File: src/rtl/jtag_tap_sampled.sv
// jtag_tap_sampled: IEEE 1149.1 TAP responder that oversamples tck/tms/tdi/trst_n with clk.
// Provides a 5-bit IR plus IDCODE, BYPASS and a USER mailbox data register.
module jtag_tap_sampled #(
    parameter int                  IR_WIDTH      = 5,
    parameter logic [31:0]         IDCODE_VAL    = 32'h1000_0AB1,
    parameter int                  USER_DR_WIDTH = 32,
    parameter logic [IR_WIDTH-1:0] IR_IDCODE     = 5'h01,
    parameter logic [IR_WIDTH-1:0] IR_USER       = 5'h10
) (
    input  logic                     clk,
    input  logic                     rst,
    input  logic                     tck,
    input  logic                     tms,
    input  logic                     tdi,
    input  logic                     trst_n,
    output logic                     tdo,
    output logic                     tdo_en,
    input  logic [USER_DR_WIDTH-1:0] user_dr_in,
    output logic [USER_DR_WIDTH-1:0] user_dr_out,
    output logic                     user_dr_upd,
    output logic [3:0]               tap_state
);
    typedef enum logic [3:0] {
        TLR = 4'hF, RTI = 4'hC, SEL_DR = 4'h7, CAP_DR = 4'h6, SH_DR = 4'h2, EX1_DR = 4'h1,
        PAU_DR = 4'h3, EX2_DR = 4'h0, UPD_DR = 4'h5, SEL_IR = 4'h4, CAP_IR = 4'hE,
        SH_IR = 4'hA, EX1_IR = 4'h9, PAU_IR = 4'hB, EX2_IR = 4'h8, UPD_IR = 4'hD
    } tap_state_e;
    localparam logic [IR_WIDTH-1:0] IR_CAP = {{(IR_WIDTH-2){1'b0}}, 2'b01};
    logic tck_s1_q, tck_s2_q, tck_s3_q, tms_s1_q, tms_s2_q, tdi_s1_q, tdi_s2_q, trst_s1_q, trst_s2_q;
    tap_state_e state_q, state_d;
    logic [IR_WIDTH-1:0] ir_q, ir_sr_q;
    logic [31:0] id_sr_q;
    logic [USER_DR_WIDTH-1:0] user_sr_q, user_out_q;
    logic byp_q, tdo_q, tdo_en_q, upd_q;
    logic tck_rise, tck_fall, tap_rst, sel_id, sel_user, dr_lsb, upd_fire;
    assign tck_rise = tck_s2_q & ~tck_s3_q;
    assign tck_fall = ~tck_s2_q & tck_s3_q;
    assign tap_rst  = rst | ~trst_s2_q;
    assign sel_id   = ir_q == IR_IDCODE;
    assign sel_user = ir_q == IR_USER;
    assign dr_lsb   = sel_id ? id_sr_q[0] : sel_user ? user_sr_q[0] : byp_q;
    assign upd_fire = tck_fall & (state_q == UPD_DR) & sel_user;
    always_comb begin
        state_d = TLR;
        case (state_q)
            TLR:     state_d = tms_s2_q ? TLR    : RTI;
            RTI:     state_d = tms_s2_q ? SEL_DR : RTI;
            SEL_DR:  state_d = tms_s2_q ? SEL_IR : CAP_DR;
            CAP_DR:  state_d = tms_s2_q ? EX1_DR : SH_DR;
            SH_DR:   state_d = tms_s2_q ? EX1_DR : SH_DR;
            EX1_DR:  state_d = tms_s2_q ? UPD_DR : PAU_DR;
            PAU_DR:  state_d = tms_s2_q ? EX2_DR : PAU_DR;
            EX2_DR:  state_d = tms_s2_q ? UPD_DR : SH_DR;
            UPD_DR:  state_d = tms_s2_q ? SEL_DR : RTI;
            SEL_IR:  state_d = tms_s2_q ? TLR    : CAP_IR;
            CAP_IR:  state_d = tms_s2_q ? EX1_IR : SH_IR;
            SH_IR:   state_d = tms_s2_q ? EX1_IR : SH_IR;
            EX1_IR:  state_d = tms_s2_q ? UPD_IR : PAU_IR;
            PAU_IR:  state_d = tms_s2_q ? EX2_IR : PAU_IR;
            EX2_IR:  state_d = tms_s2_q ? UPD_IR : SH_IR;
            default: state_d = tms_s2_q ? SEL_DR : RTI;
        endcase
    end
    always_ff @(posedge clk) begin
        if (rst) begin
            {tck_s1_q, tck_s2_q, tck_s3_q, tdi_s1_q, tdi_s2_q} <= '0;
            {tms_s1_q, tms_s2_q, trst_s1_q, trst_s2_q} <= '1;
        end else begin
            {tck_s3_q, tck_s2_q, tck_s1_q} <= {tck_s2_q, tck_s1_q, tck};
            {tms_s2_q, tms_s1_q} <= {tms_s1_q, tms};
            {tdi_s2_q, tdi_s1_q} <= {tdi_s1_q, tdi};
            {trst_s2_q, trst_s1_q} <= {trst_s1_q, trst_n};
        end
        if (tap_rst) begin
            state_q   <= TLR;
            ir_q      <= IR_IDCODE;
            ir_sr_q   <= '0;
            id_sr_q   <= '0;
            user_sr_q <= '0;
            byp_q     <= 1'b0;
            tdo_q     <= 1'b0;
            tdo_en_q  <= 1'b0;
            upd_q     <= 1'b0;
        end else begin
            upd_q <= upd_fire;
            if (tck_rise) begin
                state_q <= state_d;
                case (state_q)
                    CAP_IR: ir_sr_q <= IR_CAP;
                    SH_IR:  ir_sr_q <= {tdi_s2_q, ir_sr_q[IR_WIDTH-1:1]};
                    CAP_DR: if (sel_id) id_sr_q <= IDCODE_VAL;
                            else if (sel_user) user_sr_q <= user_dr_in;
                            else byp_q <= 1'b0;
                    SH_DR:  if (sel_id) id_sr_q <= {tdi_s2_q, id_sr_q[31:1]};
                            else if (sel_user) user_sr_q <= {tdi_s2_q, user_sr_q[USER_DR_WIDTH-1:1]};
                            else byp_q <= tdi_s2_q;
                    default: ;
                endcase
            end
            if (tck_fall) begin
                if (state_q == SH_IR) tdo_q <= ir_sr_q[0];
                else if (state_q == SH_DR) tdo_q <= dr_lsb;
                tdo_en_q <= (state_q == SH_IR) || (state_q == SH_DR);
                if (state_q == UPD_IR) ir_q <= ir_sr_q;
            end
            // Holding IR at IDCODE in TLR makes the first DR scan after reset read IDCODE
            if (state_q == TLR) ir_q <= IR_IDCODE;
        end
        if (rst) user_out_q <= '0;
        else if (trst_s2_q && upd_fire) user_out_q <= user_sr_q;
    end
    assign tdo         = tdo_q;
    assign tdo_en      = tdo_en_q;
    assign user_dr_out = user_out_q;
    assign user_dr_upd = upd_q;
    assign tap_state   = state_q;
endmodule

File: config.mk
export PLATFORM = ihp-sg13g2
export DESIGN_NAME = jtag_tap_sampled
export DESIGN_NICKNAME = d
export VERILOG_FILES = /design/src/rtl/jtag_tap_sampled.sv
export SDC_FILE = /design/constraint.sdc
export NUM_CORES = 1
export LEC_CHECK = 0
export BUFFER_PORTS_ARGS = -buffer_cell sg13g2_buf_2
export CAP_MARGIN = 20
export CORE_ASPECT_RATIO = 1.2
export CORE_MARGIN = 22
export CORE_UTILIZATION = 40
export DETAILED_ROUTE_END_ITERATION = 10
export PLACE_DENSITY = 0.61
export SETUP_SLACK_MARGIN = 0.1
export SLEW_MARGIN = 20
export SYNTH_ARGS = -nofsm -noshare
export SYNTH_HDL_FRONTEND = slang
export SYNTH_SLANG_ARGS = --single-unit
File: constraint.sdc
create_clock -name clk -period 1.4 [get_ports clk]
set_input_delay 0 -clock clk [delete_from_list [all_inputs] [get_ports clk]]
set_output_delay 0 -clock clk [all_outputs]
set_load 0.05 [all_outputs]
==> results of run 1 <==
placed cells by master, fill, tap and decap left out, drive strengths merged:
cell type      n
nor4           2
nor2          11
nand3         36
or3            2
tiehi        123
and2           3
nand2        164
nor3           6
mux2          34
and3           3
or2            5
a22oi          2
a21o           2
nor2b         13
dfrbpq       123
inv            9
and4           1
nand4          4
o21ai         27
a221oi         1
a21oi        108
dlygate4sd3   39
nand2b        15
buf          214
routing by layer:
layer,vias up,routed length (um)
Metal1,2720,-
Metal2,2167,11300
Metal3,80,8690
Metal4,6,571
Metal5,-,6
Yosys cell counts (all sizes together):
library cell,instances,area (sq um)
a21o,2,25.4
buf,54,660
and4,1,14.5
a22oi,2,21.7
nor3,6,76.2
and3,3,38.1
or3,2,25.4
nand2,164,1190
mux2,34,617
tiehi,1,7.26
inv,4,21.8
and2,3,27.2
nor4,2,32.7
o21ai,27,245
a221oi,1,14.5
nor2,11,83.5
nand2b,15,142
or2,5,45.4
dfrbpq,123,6030
nor2b,13,125
nand3,36,327
a21oi,108,980
nand4,4,43.5
state kept, by name (all words and copies together) (netlist names):
register / cells
tdo_en: 1
tms_s1_q: 1
tck_s2_q: 1
tck_s3_q: 1
user_dr_out: 32
user_sr_q: 32
user_dr_upd: 1
tdi_s2_q: 1
ir_sr_q: 5
byp_q: 1
tms_s2_q: 1
id_sr_q: 32
tck_s1_q: 1
tdo: 1
trst_s2_q: 1
trst_s1_q: 1
tap_state: 4
ir_q: 5
tdi_s1_q: 1
cell type report:
cell class,instances,area [sq um]
inverter,4,23.6
sequential,123,6030
timing repair buffer,204,2170
clock inverter,5,27.2
clock buffer,49,1500
fill,1466,11900
tie,123,893
multi-input combinational,439,4100
cells by family (layout without fill, tap and decap cells):
family,count (synthesis),in the layout
and+or+nand+nor,265,265
AOI/OAI and AO/OA,140,140
DFF,123,123
buffers and inverters,58,262
muxes,34,34
other,1,123
power by group through the flow:
| stage | registers [uW] | logic [uW] | clock network, uW |
|---|---|---|---|
| after global placement | 4790 | 172 | 0 |
| after global routing | 4750 | 271 | 4970 |
| final | 4750 | 245 | 4720 |
| after detailed placement | 4790 | 171 | 0 |
| after floorplan | 4780 | 108 | 0 |
| after CTS | 4750 | 239 | 4790 |
worst max-delay path: stages (launching register included):
cell	delay [ps]
dfrbpq_2	210
nor4_2	170
nand3_1	170
nor2_2	160
buf_8	120
buf_1	80
nand3_1	90
a21oi_1	100
stage by stage:
step | utilization | hold slack (ps) | cell area, sq um | worst slack [ps] | cells
floorplan | - | 90.1 | 11700 | 148 | 743
global placement | 0.466 | 155 | 12400 | 152 | 842
detailed placement | 0.466 | 157 | 12400 | 58.7 | 843
CTS | 0.547 | 154 | 14600 | 125 | 936
global route | 0.554 | 166 | 14700 | 53.5 | 947
finish | 0.554 | 168 | 14700 | 173 | 947
what timing repair did:
item / CTS / global route
resized for setup: 1 / 23
setup buffers: 0 / 11
hold buffers: 39 / 0
hold endpoints to repair: 43 / 0
pin swaps: 0 / 12
endpoints found under the setup margin: 8 / 61
worst paths after layout:
path | from | to | slack (ps) | cells past startpoint
worst max-delay path | tap_state[3] | id_sr_q[26] | 170 | 7
worst min-delay path | tck | tck_s1_q | 170 | 3
worst max register to register | tap_state[3] | id_sr_q[26] | 170 | 7
worst min register to register | tdi_s1_q | tdi_s2_q | 260 | 1
==> run summary, run 1 <==
status: finished, violations left
failing checks: max-fanout violations
area grow syn2layout: 36.6%
Wirelength per Cell: 21.7 um
final RePlAce weighted congestion: 0.465
synth unique cells: 31
largest net degree at the start of global routing: 17
post-synthesis compound-gate area fraction: 0.119
final setup TNS: 0 ps
Worst Max-Slew Pin Slew: 256 ps
WP data required: 1630 ps
RSZ-0062 raised after global routing: true
Core Rows: 47
maximum fanout along the worst path: 8
CTS tree: built
#FFs+latches synth: 123
Worst-path clk slew: 20 ps
tap cells: 0
internal power: 8260 uW
worst skew pair latency: 370 ps
xor and xnor area share after synthesis: 0
clock share of power: 0.486
leakage power: 0.839 uW
final net count: 982
# DRC: 0
share of cells above drive strength 1: 0.178
post-DP HPWL: 15100 um
CP Launch Type: register
Slew Limit Headroom: 0.898
gr ovfl total: 0
Sequential Power Share: 0.489
main combinational cell family by area after synthesis: simple AND/OR/NAND/NOR gates
yosys warns: 1
GRT Max-Usage Layer: Metal2
Max-Cap Viols: 0
vias per cell: 5.25
drt first pass iters: 4
Pwr Total: 9710 uW
Routed Antenna Nets: 0
Final min period: 1230 ps
GRT Metal4 Usage: 0.00141
crit path DAT: 1450 ps
Seq/Total Area, Yosys: 0.559
Hold Crit Class: in2reg
Initial Util: 0.405
Worst Skew: 10.7 ps
max-fanout violation count: 1
Fmax: 815 MHz
Post-Syn Area: 10800 sq um
Setup-failing EPs final: 0
fin crit share: 0.876
Combinational Power Share: 0.025
PortBufs: 76
clock root cell: buf_8
CTS Sinks: 123
cells after synthesis: 621
Simple-Gate Fraction of Synth Area: 0.201
H-tree levels: 5
DR iter-0 viols: 240
Setup CP Type: reg2reg
Metal3 GRT Util: 0.0978
peak supply drop: 0.0363 V
number of global-route vias before repair: 5309
Longest Clk Path Bufs: 3
switching power: 1450 uW
final WL: 20500 um
Slew Viols, Final: 0
gr usage total: 0.0643
Sw Share: 0.149
die area: 43400 sq um
Via Count: 4973
chip width: 194 um
GRT Metal2 Usage: 0.164
ANT cells: 0
post-synthesis mux area share: 0.0572
initial antenna violation count: 0
chip height: 224 um
top-level port count: 77
CP endpoint kind: register
Post-Syn Area per Cell: 17.4 sq um
global-route wire length before repair: 32800 um
Core ar.: 26600 sq um
pwr/cell area: 659 nW/um^2
CTS buffer count: 49
Final Hold Violating Endpoints: 0
No activity file was read; power rests on OpenSTA's default activity.
==> run 2, diff against run 1 <==
- CTS_BUF_LIST: not set -> sg13g2_buf_8
==> run summary, run 2 (synthesis results as in run 1) <==
top-level port count: 77 (unchanged)
leakage power: 0.851 uW (+1.5%)
non-filler cells, final: 941 (-0.63%)
Final Hold Violating Endpoints: 0 (unchanged)
final net count: 976 (-0.61%)
Sequential Power Share: 0.542 (+0.053)
final WL: 20200 um (-1.5%)
share of cells above drive strength 1: 0.180 (+0.00114)
CTS Sinks: 123 (unchanged)
internal power: 7430 uW (-10%)
chip height: 224 um (unchanged)
Slowest-stage cell, CP: and4_1
WP data required: 1570 ps (-60 ps)
clock root cell: buf_8
area grow syn2layout: 32.5%
Slew Viols, Final: 0 (unchanged)
die area: 43400 sq um (unchanged)
CP Launch Type: register
Sw Share: 0.152 (+0.00207)
Initial Util: 0.405 (unchanged)
Setup-failing EPs final: 0 (unchanged)
Core ar.: 26600 sq um (unchanged)
CTS buffer count: 49 (unchanged)
ANT cells: 0 (unchanged)
initial antenna violation count: 0 (unchanged)
commonest non-fill, non-tap cell in the layout: nand2_1
peak supply drop: 0.00877 V (-76%)
Max-Cap Viols: 0 (unchanged)
Post-Place Cells: 843 (unchanged)
largest net degree at the start of global routing: 17 (unchanged)
post-DP HPWL: 15100 um (unchanged)
gr ovfl total: 0 (unchanged)
Worst Skew: 9.80 ps (-0.910 ps)
max-fanout violation count: 1 (unchanged)
final setup TNS: 0 ps (unchanged)
Wirelength per Cell: 21.5 um (-0.88%)
failing checks: max-fanout violations
global-route wire length before repair: 32300 um (-1.3%)
switching power: 1330 uW (-8.5%)
commonest cells after routing, fill and taps aside: 164 x nand2_1, 123 x tiehi, 118 x dfrbpq_1
CP endpoint kind: register
Longest Clk Path Bufs: 3 (unchanged)
drt first pass iters: 4 (unchanged)
CP bufs+invs: 3 (+1)
status: finished, violations left
DR iter-0 viols: 192 (-20%)
Via Count: 4936 (-0.74%)
final RePlAce weighted congestion: 0.465 (unchanged)
Worst Max-Slew Pin Slew: 274 ps (+18.6 ps)
H-tree levels: 5 (unchanged)
Cell Chain, Critical Path: nand2b_2 > nor3_2 > and4_1 > buf_8 > buf_2 > buf_4 > nand2_1 > a21oi_1
vias per cell: 5.25 (-0.11%)
clock share of power: 0.430 (-0.056)
CTS tree: built
Setup CP Type: reg2reg
Hold Crit Class: in2reg
Worst-path clk slew: 20 ps (about the same)
crit path DAT: 1410 ps (-40 ps)
Core Rows: 47 (unchanged)
maximum fanout along the worst path: 8 (unchanged)
pwr/cell area: 613 nW/um^2 (-7.0%)
Routed Antenna Nets: 0 (unchanged)
Combinational Power Share: 0.028 (+0.003)
fin crit share: 0.886 (+0.00994)
Slew Limit Headroom: 0.891 (-0.00740)
gr usage total: 0.0633 (-0.000969)
tap cells: 0 (unchanged)
number of global-route vias before repair: 5248 (-1.1%)
chip width: 194 um (unchanged)
Final min period: 1240 ps (+13.9 ps)
CP max stage delay: 210 ps (about the same)
worst skew pair latency: 300 ps (-70 ps)
PortBufs: 76 (unchanged)
# DRC: 0 (unchanged)
Fmax: 806 MHz (-1.1%)
RSZ-0062 raised after global routing: true
CP top delay family: simple AND/OR/NAND/NOR gates
[run 2: cell types whose count changed in the layout (fill, tap and decap cells not counted), moves of 3 or more]
cell,before,now
buf_1,63,59
buf_16,16,0
buf_2,90,93
buf_8,42,55
[run 2: cell type report]
type,count,area [sq um]
tie cells,123,893
multi-input cells,439,4100
repair buffers,198,2060
fillers,1512,12300
flip-flops and latches,123,6030
clock inverters,5,27.2
clock buffers,49,1160
inverters,4,21.8
[run 2: final timing paths]
path | from | depth (start not counted) | end | slack (ps)
max reg2reg | tck_s2_q | 8 | user_dr_out[12] | 160
max | tck_s2_q | 8 | user_dr_out[12] | 160
min | user_dr_in[31] | 4 | user_sr_q[31] | 40
min reg2reg | tdi_s1_q | 1 | tdi_s2_q | 260
[run 2: per-stage QoR]
step           cell area (sq um)  hold WS (ps)  worst slack [ps]  power (uW)   util
2_1_floorplan              11700          90.1               148        4890      -
3_3_place_gp               12400           155               152        4960  0.466
3_5_place_dp               12400           157              58.7        4960  0.466
4_1_cts                    14100          2.01               110        8790  0.530
5_1_grt                    14300          15.6              92.1        9010  0.537
6_report                   14300          36.4               159        8760  0.537
[run 2: power groups by stage]
stage          Sequential, uW  Combinational (uW)  Clock [uW]
2_1_floorplan            4780                 108           0
3_3_place_gp             4790                 172           0
3_5_place_dp             4790                 171           0
4_1_cts                  4750                 227        3810
5_1_grt                  4750                 269        4000
6_report                 4750                 243        3770
[run 2: tightest hold or removal path: cells and delay by family]
kind,cells,cell delay (ps)
multiplexers,1,120
AND/OR/NAND/NOR,2,110
buffers and inverters,1,70
[run 2: repair_timing]
item | in CTS | in global routing
gates cloned | 0 | 0
endpoints found under the hold margin | 31 | 6
pin swaps | 0 | 5
hold buffers | 32 | 6
setup endpoints to repair | 8 | 60
setup buffers | 0 | 6
gates resized for setup | 1 | 16
[run 2: metal layers]
metal   global-route usage  wire length, um  up-vias
Metal5                   0                0        -
Metal4             0.00151              341        0
Metal3              0.0963             8690       61
Metal2               0.162            11200     2162
Metal1                   -                -     2713
